===== src/rtl/apple1_mem_pkg.sv =====
`default_nettype none
// ============================================================================
// Module   : apple1_mem_pkg
// Purpose  : Apple-1 memory map constants, bus-owner encoding and decoder.
// Revision : 1.0
// ============================================================================
package apple1_mem_pkg;

  localparam logic [15:0] RAM_END     = 16'h3FFF;
  localparam logic [15:0] SDRAM_START = 16'h4000;
  localparam logic [15:0] SDRAM_END   = 16'hBFFF;
  localparam logic [15:0] BASIC_START = 16'hE000;
  localparam logic [15:0] BASIC_END   = 16'hEFFF;
  localparam logic [15:0] ROM_START   = 16'hFF00;

  typedef enum logic [1:0] {
    OWN_CPU   = 2'd0,
    OWN_DL    = 2'd1,
    OWN_ERASE = 2'd2
  } owner_t;

  typedef struct packed {
    logic rom;
    logic basic;
    logic sdram;
    logic ram;
  } sel_t;

  // Only the low 64 KiB of the 25-bit bus is mapped onto the Apple-1 devices.
  function automatic sel_t decode_addr(input logic [24:0] addr);
    sel_t       sel;
    logic [15:0] a;
    sel = '0;
    a   = addr[15:0];
    if (addr[24:16] == 9'd0) begin
      sel.ram   = (a <= RAM_END);
      sel.sdram = (a >= SDRAM_START) && (a <= SDRAM_END);
      sel.basic = (a >= BASIC_START) && (a <= BASIC_END);
      sel.rom   = (a >= ROM_START);
    end
    return sel;
  endfunction

endpackage
`default_nettype wire


===== src/rtl/mem_eraser.sv =====
`default_nettype none
// ============================================================================
// Module   : mem_eraser
// Purpose  : Walks an address counter over the erase range, one byte per
//            granted cycle, and flags the last byte issued.
// Revision : 1.0
// ============================================================================
module mem_eraser
  import apple1_mem_pkg::*;
#(
  parameter logic [24:0] ERASE_START = 25'h0000000,
  parameter logic [24:0] ERASE_END   = 25'h000BFFF
) (
  input  logic        clk,
  input  logic        rst_n,
  input  logic        i_start,
  input  logic        i_stall,
  output logic        o_busy,
  output logic        o_issue,
  output logic        o_done,
  output logic [24:0] o_addr
);

  localparam logic [0:0] S_IDLE  = 1'b0;
  localparam logic [0:0] S_ERASE = 1'b1;

  logic [0:0]  r_state;
  logic [0:0]  w_state_next;
  logic [24:0] r_count;
  logic        w_issue;
  logic        w_last;

  assign w_issue = (r_state == S_ERASE) && !i_stall;
  // ">=" rather than "==" so an inverted range still ends after one byte.
  assign w_last  = w_issue && (r_count >= ERASE_END);

  always_ff @(posedge clk or negedge rst_n) begin
    if (!rst_n) begin
      r_state <= S_IDLE;
    end else begin
      r_state <= w_state_next;
    end
  end

  always_comb begin
    w_state_next = r_state;
    case (r_state)
      S_IDLE:  if (i_start) w_state_next = S_ERASE;
      S_ERASE: if (w_last)  w_state_next = S_IDLE;
      default: w_state_next = S_IDLE;
    endcase
  end

  always_comb begin
    o_busy  = (r_state == S_ERASE);
    o_issue = w_issue;
    o_done  = w_last;
    o_addr  = r_count;
  end

  always_ff @(posedge clk or negedge rst_n) begin
    if (!rst_n) begin
      r_count <= '0;
    end else if ((r_state == S_IDLE) && i_start) begin
      r_count <= ERASE_START;
    end else if (w_issue) begin
      r_count <= r_count + 25'd1;
    end
  end

endmodule
`default_nettype wire


===== src/rtl/apple1_mem_arbiter.sv =====
`default_nettype none
// ============================================================================
// Module   : apple1_mem_arbiter
// Purpose  : Shares the Apple-1 memory bus between downloader, eraser and CPU;
//            decodes chip selects and returns registered read data.
// Revision : 1.0
// ============================================================================
module apple1_mem_arbiter
  import apple1_mem_pkg::*;
#(
  parameter logic [24:0] ERASE_START = 25'h0000000,
  parameter logic [24:0] ERASE_END   = 25'h000BFFF,
  parameter logic [7:0]  ERASE_VALUE = 8'h00
) (
  input  logic        sys_clock,
  input  logic        reset_n,
  input  logic        cpu_clken,
  input  logic        dl_active,
  input  logic        dl_wr,
  input  logic [24:0] dl_addr,
  input  logic [7:0]  dl_data,
  input  logic        erase_start,
  input  logic [15:0] cpu_addr,
  input  logic [7:0]  cpu_dout,
  input  logic        cpu_wr,
  output logic [7:0]  cpu_din,
  output logic        cpu_wait,
  output logic        erase_busy,
  output logic        erase_done,
  output logic [24:0] mem_addr,
  output logic [7:0]  mem_din,
  output logic        mem_wr,
  output logic        ram_cs,
  output logic        sdram_cs,
  output logic        basic_cs,
  output logic        rom_cs,
  input  logic [7:0]  ram_dout,
  input  logic [7:0]  sdram_dout,
  input  logic [7:0]  basic_dout,
  input  logic [7:0]  rom_dout
);

  logic        w_dl_own;
  logic        w_erase_issue;
  logic [24:0] w_erase_addr;
  owner_t      w_owner;
  sel_t        w_sel;
  sel_t        r_sel_d;
  logic [7:0]  w_rd_data;
  logic [24:0] r_mem_addr;
  logic [7:0]  r_mem_din;
  logic        r_mem_wr;
  logic [7:0]  r_cpu_din;

  assign w_dl_own = dl_active && dl_wr;

  mem_eraser #(
    .ERASE_START (ERASE_START),
    .ERASE_END   (ERASE_END)
  ) u_eraser (
    .clk     (sys_clock),
    .rst_n   (reset_n),
    .i_start (erase_start),
    .i_stall (w_dl_own),
    .o_busy  (erase_busy),
    .o_issue (w_erase_issue),
    .o_done  (erase_done),
    .o_addr  (w_erase_addr)
  );

  assign cpu_wait = dl_active || erase_busy;

  always_comb begin
    w_owner = OWN_CPU;
    if (w_dl_own) begin
      w_owner = OWN_DL;
    end else if (w_erase_issue) begin
      w_owner = OWN_ERASE;
    end
  end

  always_ff @(posedge sys_clock or negedge reset_n) begin
    if (!reset_n) begin
      r_mem_addr <= '0;
      r_mem_din  <= '0;
      r_mem_wr   <= 1'b0;
    end else begin
      case (w_owner)
        OWN_DL: begin
          r_mem_addr <= dl_addr;
          r_mem_din  <= dl_data;
          r_mem_wr   <= 1'b1;
        end
        OWN_ERASE: begin
          r_mem_addr <= w_erase_addr;
          r_mem_din  <= ERASE_VALUE;
          r_mem_wr   <= 1'b1;
        end
        default: begin
          // One write per CPU cycle: cpu_clken is a single-cycle strobe.
          r_mem_addr <= {9'd0, cpu_addr};
          r_mem_din  <= cpu_dout;
          r_mem_wr   <= cpu_clken && cpu_wr && !cpu_wait;
        end
      endcase
    end
  end

  assign w_sel    = decode_addr(r_mem_addr);
  assign ram_cs   = w_sel.ram;
  assign sdram_cs = w_sel.sdram;
  assign basic_cs = w_sel.basic;
  assign rom_cs   = w_sel.rom;

  // Selects are delayed to line up with the one-cycle memory read latency.
  always_comb begin
    w_rd_data = 8'h00;
    if (r_sel_d.ram) begin
      w_rd_data = ram_dout;
    end else if (r_sel_d.sdram) begin
      w_rd_data = sdram_dout;
    end else if (r_sel_d.basic) begin
      w_rd_data = basic_dout;
    end else if (r_sel_d.rom) begin
      w_rd_data = rom_dout;
    end
  end

  always_ff @(posedge sys_clock or negedge reset_n) begin
    if (!reset_n) begin
      r_sel_d   <= '0;
      r_cpu_din <= '0;
    end else begin
      r_sel_d <= w_sel;
      if (w_owner == OWN_CPU) begin
        r_cpu_din <= w_rd_data;
      end
    end
  end

  assign mem_addr = r_mem_addr;
  assign mem_din  = r_mem_din;
  assign mem_wr   = r_mem_wr;
  assign cpu_din  = r_cpu_din;

endmodule
`default_nettype wire


===== config.mk =====
export PLATFORM = asap7
export DESIGN_NAME = apple1_mem_arbiter
export DESIGN_NICKNAME = d
export VERILOG_FILES = /design/src/rtl/apple1_mem_pkg.sv /design/src/rtl/mem_eraser.sv /design/src/rtl/apple1_mem_arbiter.sv
export SDC_FILE = /design/constraint.sdc
export NUM_CORES = 1
export LEC_CHECK = 0
export BUFFER_PORTS_ARGS = -buffer_cell BUFx4_ASAP7_75t_R
export CORE_UTILIZATION = 41
export CORNER = TC
export CTS_CLUSTER_DIAMETER = 40
export DETAILED_ROUTE_END_ITERATION = 12
export GPL_TIMING_DRIVEN = 0
export MAX_ROUTING_LAYER = M5
export PLACE_DENSITY_LB_ADDON = 0.08
export SLEW_MARGIN = 20
export SYNTH_ARGS = -nofsm -noshare
export SYNTH_HDL_FRONTEND = slang
export SYNTH_SLANG_ARGS = --single-unit

===== constraint.sdc =====
# times in ps, capacitances in fF
create_clock -name sys_clock -period 405 [get_ports sys_clock]
set_clock_uncertainty 10 [all_clocks]
set_input_delay 81 -clock sys_clock [delete_from_list [all_inputs] [get_ports sys_clock]]
set_output_delay 81 -clock sys_clock [all_outputs]
set_load 2 [all_outputs]

==> Yosys cells after proc, flatten, opt, wreduce, memory -nomap -nowiden <==
Cells that the tools add are included.
{ "classes": {"reduce_logical": 15, "n_addsub": 1, "n_mux": 15, "bitwise": 1, "n_eq_ne": 2, "magnitude_cmp": 7} }
{ "ops": {"columns": ["operator", "count"], "rows": [
  ["two-way mux 25 bit", 2],
  ["case mux 25 bit (2 select lines)", 1],
  ["greater-or-equal comparator 16 bit (second input constant)", 2],
  ["less-or-equal comparator 16 bit (second input constant)", 2],
  ["two-way mux 8 bit", 4],
  ["adder 25 x 1 -> 25 bit (second input constant)", 1],
  ["greater-or-equal comparator 25 x 16 -> 1 bit (second input constant)", 1],
  ["greater-or-equal comparator 16 x 15 -> 1 bit (second input constant)", 1],
  ["less-or-equal comparator 16 x 14 -> 1 bit (second input constant)", 1],
  ["case mux 8 bit (2 select lines)", 1],
  ["zero test 9 bit", 1],
  ["logical AND 1 bit", 8],
  ["two-way mux 2 bit", 2],
  ["two-way mux 4 bit", 1],
  ["two-way mux 1 bit", 3],
  ["equality test 2 x 1 -> 1 bit (second input constant)", 1],
  ["equality test 2 bit (second input constant)", 1],
  ["zero test 1 bit", 2],
  ["zero test 2 bit", 1],
  ["case mux 1 bit (2 select lines)", 1],
  ["nonzero test 2 bit", 1],
  ["OR reduction 2 bit", 1],
  ["logical OR 1 bit", 1],
  ["inverter 1 bit", 1]
]} }
{ "word_totals": {"out_inout_bits": 49, "regBits": 72, "word_cells": 51, "inputBits": 96} }

==> Depth between registers and ports, before layout <==
Gate-level depths: netlist (run 1).
{ "depth": {"ltp_word": 8, "mapped_depth": 7, "ltp_nobuf": 5} }

==> Modules after synthesis <==
Synthesis (run 1) repeated with hierarchy kept, for this count alone.
{ "hier_totals": {"hier_cells": 435, "area_unflattened_um2": 58.466} }
{ "modules_own_cells": {"columns": ["mod", "area_each_um2", "cells_per_inst", "seq_area_each_um2", "n_inst"], "rows": [
  ["apple1_mem_arbiter", 35.706, 265, 17.438, 1],
  ["mem_eraser", 22.759, 170, 9.856, 1]
]} }

==> Worst setup path after synthesis (run 1) <==
OpenSTA, ideal clock, no wires.
{ "synth_path": {"path_type": "input port to output port", "startpoint": "input dl_active", "endpoint": "output erase_done", "path_stages": 6, "n_path_buf": 2, "arrival_ps": 279.9, "slack_ps": 34.1, "path_cell_list": "BUFx2 -> AO21x2 -> OR2x2 -> BUFx3 -> OR4x2 -> OAI22x1"} }
{ "synth_via": {"elab_chain_len": 4} }
{ "synth_rtl": {"columns": ["element", "line_no", "source"], "rows": [
  ["from (decl)", "apple1_mem_arbiter.sv:18", "input logic dl_active,"],
  ["logical AND 1 bit", "apple1_mem_arbiter.sv:55", "assign w_dl_own = dl_active && dl_wr;"],
  ["zero test 1 bit", "mem_eraser.sv:33", "assign w_issue = (r_state == S_ERASE) && !i_stall;"],
  ["logical AND 1 bit", "mem_eraser.sv:33", null],
  ["logical AND 1 bit", "mem_eraser.sv:35", "assign w_last = w_issue && (r_count >= ERASE_END);"],
  ["to (decl)", "apple1_mem_arbiter.sv:29", "output logic erase_done,"]
]} }
Every way passes these cells.

==> Final worst setup path (run 1) <==
{ "layout_path": {"startpoint": "register u_eraser.r_count[9] (netlist: u_eraser.o_addr[9])", "endpoint": "output erase_done"} }
{ "layout_via": {"elab_chain_len": 2} }
{ "layout_rtl": {"columns": ["element", "line_no", "source"], "rows": [
  ["from (decl)", "mem_eraser.sv:29", "logic [24:0] r_count;"],
  ["from (signal assigned)", "mem_eraser.sv:67", "r_count <= r_count + 25'd1;"],
  ["greater-or-equal comparator 25 x 16 -> 1 bit", "mem_eraser.sv:35", null],
  ["logical AND 1 bit", "mem_eraser.sv:35", null]
]} }
Every way passes these cells.

==> results of run 1 <==
final cells by class:
cell class | instances | area, sq um
multi-input combinational | 238 | 24.4
buffer | 24 | 1.87
fill | 767 | 55.9
tap | 86 | 2.51
tie | 72 | 3.15
sequential | 72 | 27.3
timing repair buffer | 158 | 15.9
inverter | 72 | 3.15
clock buffer | 14 | 1.75
clock inverter | 1 | 0.0875
sequential cells by signal (all words and copies together), names as in the netlist:
name	flops
cpu_din	8
mem_addr	25
mem_din	8
mem_wr	1
r_sel_d	4
u_eraser.o_addr	25
u_eraser.o_busy	1
placed cells by master, fill, tap and decap left out, drive strengths merged, types with 2 or more instances in the layout:
cell | Yosys | layout
AO21 | 35 | 35
AND2 | 10 | 10
OR3 | 8 | 8
AOI21 | 2 | 2
OA21 | 33 | 33
AND3 | 19 | 19
OA211 | 16 | 16
NOR2 | 25 | 25
OR4 | 11 | 11
TIEHI | 1 | 72
BUF | 26 | 196
AO32 | 9 | 9
OAI22 | 4 | 4
XOR2 | 3 | 3
OAI21 | 15 | 15
AO221 | 15 | 15
NAND2 | 15 | 15
OR2 | 9 | 9
OR5 | 3 | 3
INV | 72 | 73
AND4 | 4 | 4
DFFASRHQN | 72 | 72
stage by stage:
step,std cells,TNS (ps),worst slack (ps)
4_1_cts,732,-22.5,-22.5
5_1_grt,737,-20.1,-20.1
2_1_floorplan,480,0,34.1
3_3_place_gp,708,-15.4,-15.4
6_report,737,-10.4,-10.4
3_5_place_dp,708,-14.4,-14.4
cell families (layout without fill, tap and decap cells):
kind of cell,count (synthesis),in the layout,synth area share (%)
AND/OR/NAND/NOR,105,105,16.8
other,1,72,0.0770
flip-flops,72,72,48.0
XOR/XNOR,3,3,0.847
AO/OA/AOI/OAI,130,130,25.2
buffers and inverters,98,269,9.11
metal layers:
| metal | routed length, um | GRT usage [%] |
|---|---|---|
| M6 | 0 | - |
| M2 | 537 | 20.2 |
| M4 | 147 | 2.96 |
| M5 | 91 | 4.97 |
| M3 | 685 | 18.1 |
| M7 | 0 | - |
report_power, final:
group,total (uW),internal [uW],switching (uW)
combinational,362,200,162
sequential,239,219,20.5
clock,153,80.4,72.7
synth_stat cells:
| cell | instances | share of area [%] |
|---|---|---|
| OR4x2 | 1 | 0.21 |
| INVx1 | 72 | 5.5 |
| NOR2x1 | 25 | 3.8 |
| BUFx2 | 21 | 2.7 |
| NAND2x1 | 15 | 2.3 |
| AO221x1 | 15 | 3.8 |
| OA21x2 | 33 | 5.9 |
| AO21x1 | 33 | 5.1 |
| OAI22x1 | 4 | 1.0 |
| OAI21x1 | 15 | 3.1 |
| TIEHIx1 | 1 | 0.077 |
| DFFASRHQNx1 | 72 | 48 |
| AND4x1 | 4 | 0.72 |
| OR3x1 | 8 | 1.2 |
| XOR2x2 | 3 | 0.85 |
| OR5x1 | 3 | 0.62 |
| BUFx6f | 1 | 0.26 |
| OA211x2 | 16 | 3.3 |
| AND2x2 | 10 | 1.5 |
| AO32x1 | 9 | 1.8 |
| OR4x1 | 10 | 1.8 |
| OR2x2 | 9 | 1.4 |
| AOI21x1 | 2 | 0.41 |
| AO21x2 | 2 | 0.36 |
| AOI211x1 | 1 | 0.31 |
| AND5x1 | 1 | 0.21 |
| BUFx3 | 4 | 0.62 |
| AND3x1 | 19 | 2.9 |
worst max-delay path by stage:
| stage | end | slack (ps) | from | depth (start not counted) |
|---|---|---|---|---|
| after CTS | erase_done | -22 | u_eraser.o_addr[4] | 6 |
| after global placement | erase_done | -15 | dl_active | 7 |
| final | erase_done | -10 | u_eraser.o_addr[9] | 5 |
| after floorplan | erase_done | 34 | dl_active | 6 |
| after detailed placement | erase_done | -14 | dl_active | 7 |
| after global routing | erase_done | -20 | u_eraser.o_addr[7] | 5 |
timing repair:
item,4_1_cts,5_1_grt
setup buffers,9,7
endpoints found under the setup margin,1,2
resized for setup,2,3
pin swaps,4,5
==> flow_summary_export.csv, run 1 <==
group,metric,value,unit
die,chipHeight,13.8,um
placement,hpwl,1140,um
die,rows,43,
global_routing,grt-ovfl-total,0,
global_routing,grt_first_pass_wirelength,2240,um
timing,period_needed,415,ps
clock_tree,worstSkewPairLatency,63,ps
detailed_routing,avgRoutedWirePerCell,1.98,um
critical_path,worstPathRequired,314,ps
placement,port_buffers,142,
critical_path,crit_arrival,324,ps
global_routing,track_usage,12.2,%
yosys,synthCells,409,
clock_tree,ctsHoldBuffers,0,
clock_tree,cts_root_buf,"BUFx4",
detailed_routing,drtAntennaViolNets,0,
die,ios,145,
layout,area_growth,41.0,%
critical_path,cp_cell_sequence,"OR2x2, OR4x1, OR4x2, OAI22x1, BUFx4f",
timing,finalSetupViolCount,1,
layout,insertedDiodeCount,0,
timing,grt_setup_unrepaired,"yes",
critical_path,r2r-end,"u_eraser.o_addr[24]",
layout,final_nets,743,
clock_tree,numCtsBuffers,9,
detailed_routing,drt_iter0_drc,196,
timing,hold_ws,26.6,ps
die,die_w,13.8,um
critical_path,critPathCaptureType,"output port",
timing,max_freq,2.41,GHz
detailed_routing,vias,4730,
detailed_routing,drt-pass1-iter-count,4,
die,core_area,136,sq um
detailed_routing,drc_errors,0,
clock_tree,clock_sinks,72,
clock_tree,cts_buffer_depth,2,
pwr,power_density,9420,nW/um^2
critical_path,r2r_start,"u_eraser.o_busy",
flow_run,maxCapViolations,0,
global_routing,grt_pass1_vias,4466,
detailed_routing,detail_route.wirelength,1460,um
layout,drive_above_1_share,41.6,%
critical_path,slowest_delay,78,ps
yosys,synth_seq_cells,72,
hold_path,min_path_type,"primary input to asynchronous set/reset pin",
die,design.die.area,190,sq um
clock_tree,path_clk_slew,23,ps
timing,relSlewSlack,39.4,%
clock_tree,h-tree-depth,3,
placement,dpl_cell_area,76.9,sq um
layout,design_area,80.1,sq um
critical_path,cpMaxStageDelayCell,"DFFASRHQNx1",
yosys,seq_area_frac_synth,48.0,%
critical_path,r2r_slack,66,ps
critical_path,cp_num_buf_inv,1,
yosys,yosysUniqueCellTypes,28,
timing,fin_ws,-10.4,ps
clock_tree,cts_tree,"done",
pwr,ir_drop,2730,uV
timing,slew_violations,0,
critical_path,r2r_cells,8,
yosys,syn_area,56.8,sq um
outcome,status,"finished, violations left",
pwr,power.total,754,uW
detailed_routing,routed_via_density,6.42,
outcome,violations,"setup timing",
critical_path,path_max_fanout,4,
timing,tightest_slew,194,ps
timing,fin_crit_sh,103,%
critical_path,cp-start-kind,"flop",
critical_path,crit_family,"simple AND/OR/NAND/NOR gates",
timing,finalHoldViolCount,0,
yosys,ys_warn_count,1,
global_routing,grt_max_degree,73,
yosys,syn_area_per_cell,0.139,sq um
critical_path,crit_type,"flop to output port",
die,initial_core_util,41.8,%
pwr,p_leak,0.0635,uW
layout,finish.utilization,58.9,%
placement,gp_congestion,0.626,
No activity file was read; power rests on OpenSTA's default activity.
==> run 2: changes to the inputs <==
Settings changed: SETUP_SLACK_MARGIN set to 40.0.
==> run 2 against run 1 <==
The run still ends with setup timing unresolved. Cell area grew 0.36%. First-iteration DRC count fell by 21%. Non-clock buffer count is 4 higher. Count of clock-buffer cells in the layout fell by 2. Critical endpoint unchanged.
==> flow_summary_export.csv, run 2 (synthesized netlist as in run 1, its figures left out) <==
group,metric,value,unit
outcome,status,"finished, violations left",
outcome,violations,"setup timing",
timing,fin_crit_sh,104,%
die,die_w,13.8,um
timing,slew_violations,0,
hold_path,min_path_type,"primary input to flop",
die,initial_core_util,41.8,%
placement,port_buffers,142,
clock_tree,h-tree-depth,3,
pwr,power.total,749,uW
detailed_routing,avgRoutedWirePerCell,1.98,um
detailed_routing,drc_errors,0,
clock_tree,cts_root_buf,"BUFx4",
placement,hpwl,1130,um
flow_run,maxCapViolations,0,
die,design.die.area,190,sq um
die,chipHeight,13.8,um
detailed_routing,vias,4774,
layout,finish.utilization,59.1,%
layout,drive_above_1_share,42.1,%
detailed_routing,drt-pass1-iter-count,4,
critical_path,path_max_fanout,3,
timing,relSlewSlack,42.8,%
timing,tightest_slew,183,ps
pwr,p_leak,0.0643,uW
layout,final_nets,747,
die,core_area,136,sq um
detailed_routing,detail_route.wirelength,1470,um
die,rows,43,
global_routing,track_usage,12.4,%
global_routing,grt_max_degree,73,
layout,area_growth,41.5,%
clock_tree,cts_buffer_depth,2,
clock_tree,cts_tree,"done",
placement,gp_congestion,0.643,
global_routing,grt_first_pass_wirelength,2300,um
timing,fin_ws,-14.4,ps
die,ios,145,
placement,post-place-ws,-8.75,ps
pwr,ir_drop,2500,uV
clock_tree,path_clk_slew,24,ps
critical_path,crit_type,"flop to output port",
timing,grt_setup_unrepaired,"yes",
critical_path,cp-start-kind,"flop",
layout,final_cell_mix,"BUFx4 (148), INVx1 (72), DFFASRHQNx1 (72), TIEHIx1 (72)",
clock_tree,numCtsBuffers,9,
global_routing,grt-ovfl-total,0,
critical_path,worstPathRequired,314,ps
detailed_routing,drt_iter0_drc,155,
clock_tree,clock_sinks,72,
layout,layout_commonest_cell,"BUFx4",
detailed_routing,routed_via_density,6.43,
timing,finalHoldViolCount,0,
global_routing,grt_pass1_vias,4518,
critical_path,r2r_slack,54,ps
detailed_routing,drtAntennaViolNets,0,
timing,max_freq,2.38,GHz
critical_path,crit_arrival,328,ps
pwr,power_density,9310,nW/um^2
clock_tree,worstSkewPairLatency,64,ps
critical_path,critPathCaptureType,"output port",
layout,insertedDiodeCount,0,
clock_tree,ctsHoldBuffers,0,
timing,finalSetupViolCount,1,
timing,period_needed,419,ps
[run 2: area by class of cell]
type / count / area [sq um]
clock buffer: 12 / 1.37
inverter: 72 / 3.15
buffer: 26 / 2.16
sequential: 72 / 27.3
tie: 72 / 3.15
fill: 787 / 55.6
multi-input combinational: 238 / 24.3
clock inverter: 4 / 0.321
tap: 86 / 2.51
timing repair buffer: 160 / 16.1
[run 2: final timing paths]
| kind | startpoint | endpoint | cells after the start |
|---|---|---|---|
| setup / recovery | u_eraser.o_addr[4] | erase_done | 6 |
| hold / removal | dl_data[4] | mem_din[4] | 2 |
| setup reg to reg | u_eraser.o_addr[4] | u_eraser.o_addr[24] | 8 |
| hold reg to reg | u_eraser.o_addr[24] | u_eraser.o_addr[24] | 1 |
| max in group asynchronous | reset_n | u_eraser.o_addr[24] | 1 |
| min in group asynchronous | reset_n | mem_din[0] | 1 |
[run 2: worst max-delay path, cell delays in order (launching register included)]
cell and delay (ps):
DFFASRHQNx1 62, BUFx6f 22, OR4x1 44, OR4x1 46
OR4x2 46, OAI22x1 21, BUFx4f 23
[run 2: metal layers]
metal / track usage, % / wire, um / vias to the layer above / share of wire [%]
M7: - / 0 / - / 0
M6: - / 0 / 0 / 0
M5: 4.54 / 90 / 0 / 6.1
M4: 2.55 / 147 / 104 / 10
M3: 18.5 / 692 / 353 / 47
M2: 21.5 / 537 / 2506 / 37
M1: - / - / 1811 / -
[run 2: stage by stage]
stage | instances | hold WS (ps) | area, sq um | TNS (ps)
floorplan | 480 | 48.0 | 59.9 | 0
global placement | 708 | 50.5 | 76.9 | -8.13
detailed placement | 708 | 50.7 | 76.9 | -8.75
CTS | 736 | 30.4 | 79.7 | -17.7
global route | 742 | 27.3 | 80.4 | -22.2
finish | 742 | 32.1 | 80.4 | -14.4
[run 2: power breakdown]
group          total [uW]  switching, uW  internal [uW]  leakage, uW
Clock                 142           76.7           65.1      0.00205
Combinational         369            164            205       0.0509
Sequential            238           19.6            219       0.0113
[run 2: timing repair]
action	4_1_cts	5_1_grt
setup buffers	12	6
cloned	0	0
endpoints found under the hold margin	0	0
endpoints found under the setup margin	3	3
resized for setup	4	4
pin swaps	7	7
==> run 3: changes to the inputs <==
Settings changed: PLACE_DENSITY set to 0.7, PLACE_DENSITY_LB_ADDON 0.08 to unset.
==> run 3 against run 2 <==
The run still ends with setup timing unresolved. Via count decreased by 1.1%. Core utilization decreased by 0.36 points. Critical path depth unchanged. Die area unchanged. Register-to-register slack improved by 2 ps. Non-clock buffer count decreased by 1. Total power decreased by 4.1%. Combinational power decreased by 2%. Largest cell class unchanged.
==> flow_summary_export.csv, run 3 (synthesized netlist as in run 1, its figures left out) <==
group,metric,value,unit
outcome,status,"finished, violations left",
outcome,violations,"setup timing",
placement,port_buffers,142,
detailed_routing,routed_via_density,6.39,
pwr,p_leak,0.0638,uW
critical_path,cp-start-kind,"flop",
clock_tree,ctsHoldBuffers,0,
timing,grt_setup_unrepaired,"yes",
pwr,power_density,8980,nW/um^2
critical_path,worstPathRequired,314,ps
detailed_routing,drtAntennaViolNets,0,
timing,period_needed,411,ps
placement,placed_cells,708,
detailed_routing,routed-wl-m3,654,um
global_routing,grt-ovfl-total,0,
timing,tightest_slew,210,ps
global_routing,grt_first_pass_wirelength,2210,um
layout,multi_input_area,24.3,sq um
timing,slew_violations,0,
clock_tree,path_clk_slew,22,ps
timing,fin_ws,-5.93,ps
timing,hold_ws,27.6,ps
die,core_area,136,sq um
hold_path,min_path_type,"primary input to asynchronous set/reset pin",
timing,max_freq,2.43,GHz
layout,final_cell_mix,"BUFx4 (148), INVx1 (72), DFFASRHQNx1 (72), TIEHIx1 (72)",
layout,regArea,27.3,sq um
pwr,ir_drop,2780,uV
clock_tree,worstSkewPairLatency,63,ps
critical_path,critPathCaptureType,"output port",
clock_tree,clock_sinks,72,
timing,finalSetupViolCount,1,
timing,finalHoldViolCount,0,
layout,drive_above_1_share,41.8,%
placement,gp_congestion,0.618,
detailed_routing,drt_iter0_drc,99,
layout,final_cells,739,
die,initial_core_util,41.8,%
layout,area_growth,40.6,%
die,chipHeight,13.8,um
detailed_routing,avgRoutedWirePerCell,1.92,um
global_routing,grt_pass1_vias,4391,
clock_tree,h-tree-depth,3,
critical_path,crit_arrival,320,ps
clock_tree,cts_buffer_depth,2,
clock_tree,numCtsBuffers,9,
layout,layout_commonest_cell,"BUFx4",
die,die_w,13.8,um
detailed_routing,drc_errors,0,
critical_path,crit_type,"flop to output port",
layout,insertedDiodeCount,0,
layout,fill_cells,755,
critical_path,path_max_fanout,2,
detailed_routing,wl_m2,542,um
detailed_routing,drt-pass1-iter-count,4,
flow_run,maxCapViolations,0,
die,rows,43,
global_routing,track_usage,12.0,%
detailed_routing,detail_route.wirelength,1420,um
clock_tree,cts_root_buf,"BUFx4",
die,design.die.area,190,sq um
placement,hpwl,1110,um
global_routing,grt_max_degree,73,
detailed_routing,wl_m4,156,um
timing,relSlewSlack,34.5,%
detailed_routing,vias,4722,
timing,fin_crit_sh,101,%
clock_tree,cts_tree,"done",
layout,final_nets,746,
die,ios,145,
[run 3: cell count changes in the layout (fill, tap and decap cells not counted), sizes merged]
cell  previous run  this run
INV             76        73
[run 3: per-layer routing]
metal | global-route usage (%) | part of all wire [%]
M7 | - | 0
M6 | - | 0
M5 | 3.50 | 4.9
M4 | 2.90 | 11
M3 | 17.2 | 46
M2 | 21.8 | 38
[run 3: cell type report]
type | instances | share of cell area [%]
Sequential cell | 72 | 34.2
Multi-Input combinational cell | 238 | 30.4
Timing Repair Buffer | 159 | 20.1
Inverter | 72 | 3.94
Tie cell | 72 | 3.94
Tap cell | 86 | 3.14
Buffer | 26 | 2.70
Clock buffer | 13 | 1.51
Clock inverter | 1 | 0.0912
[run 3: repair_timing]
item / CTS / global route
setup buffers: 13 / 4
gates cloned: 0 / 0
endpoints found under the setup margin: 3 / 3
pin swaps: 9 / 6
gates resized for setup: 6 / 2
[run 3: final timing paths]
path                                  endpoint  slack [ps]  cells after the start                 from
setup / recovery                    erase_done          -6                      6   u_eraser.o_addr[4]
hold / removal                      mem_din[5]          28                      1              reset_n
setup reg to reg           u_eraser.o_addr[24]          56                      8   u_eraser.o_addr[4]
hold reg to reg            u_eraser.o_addr[24]          50                      1  u_eraser.o_addr[24]
max in group asynchronous  u_eraser.o_addr[18]         296                      1              reset_n
min in group sys_clock              mem_din[1]          34                      2           dl_data[1]
[run 3: critical path, cell delays in order (launching register included)]
cell and delay (ps):
DFFASRHQNx1 63, BUFx6f 22, OR4x1 36, OR4x1 44, OR4x2 45, OAI22x1 22, BUFx4f 24
[run 3: report_power, final]
part | switching, uW | total [uW] | internal (uW) | leakage, uW
combinational | 163 | 361 | 198 | 0.0510
clock | 67.9 | 118 | 50.5 | 0.00142
sequential | 19.3 | 238 | 219 | 0.0113
[run 3: through the flow]
stage / setup TNS (ps) / total power [uW] / utilization (%) / setup WS, ps / instance area [sq um]
global route: -18.1 / 746 / 58.7 / -18.1 / 79.9
finish: -5.93 / 718 / 58.7 / -5.93 / 79.9
global placement: -5.96 / 587 / 56.6 / -5.96 / 76.9
CTS: -13.1 / 721 / 58.4 / -13.1 / 79.5
floorplan: 0 / 469 / - / 41.0 / 59.9
detailed placement: -6.23 / 589 / 56.6 / -6.23 / 76.9
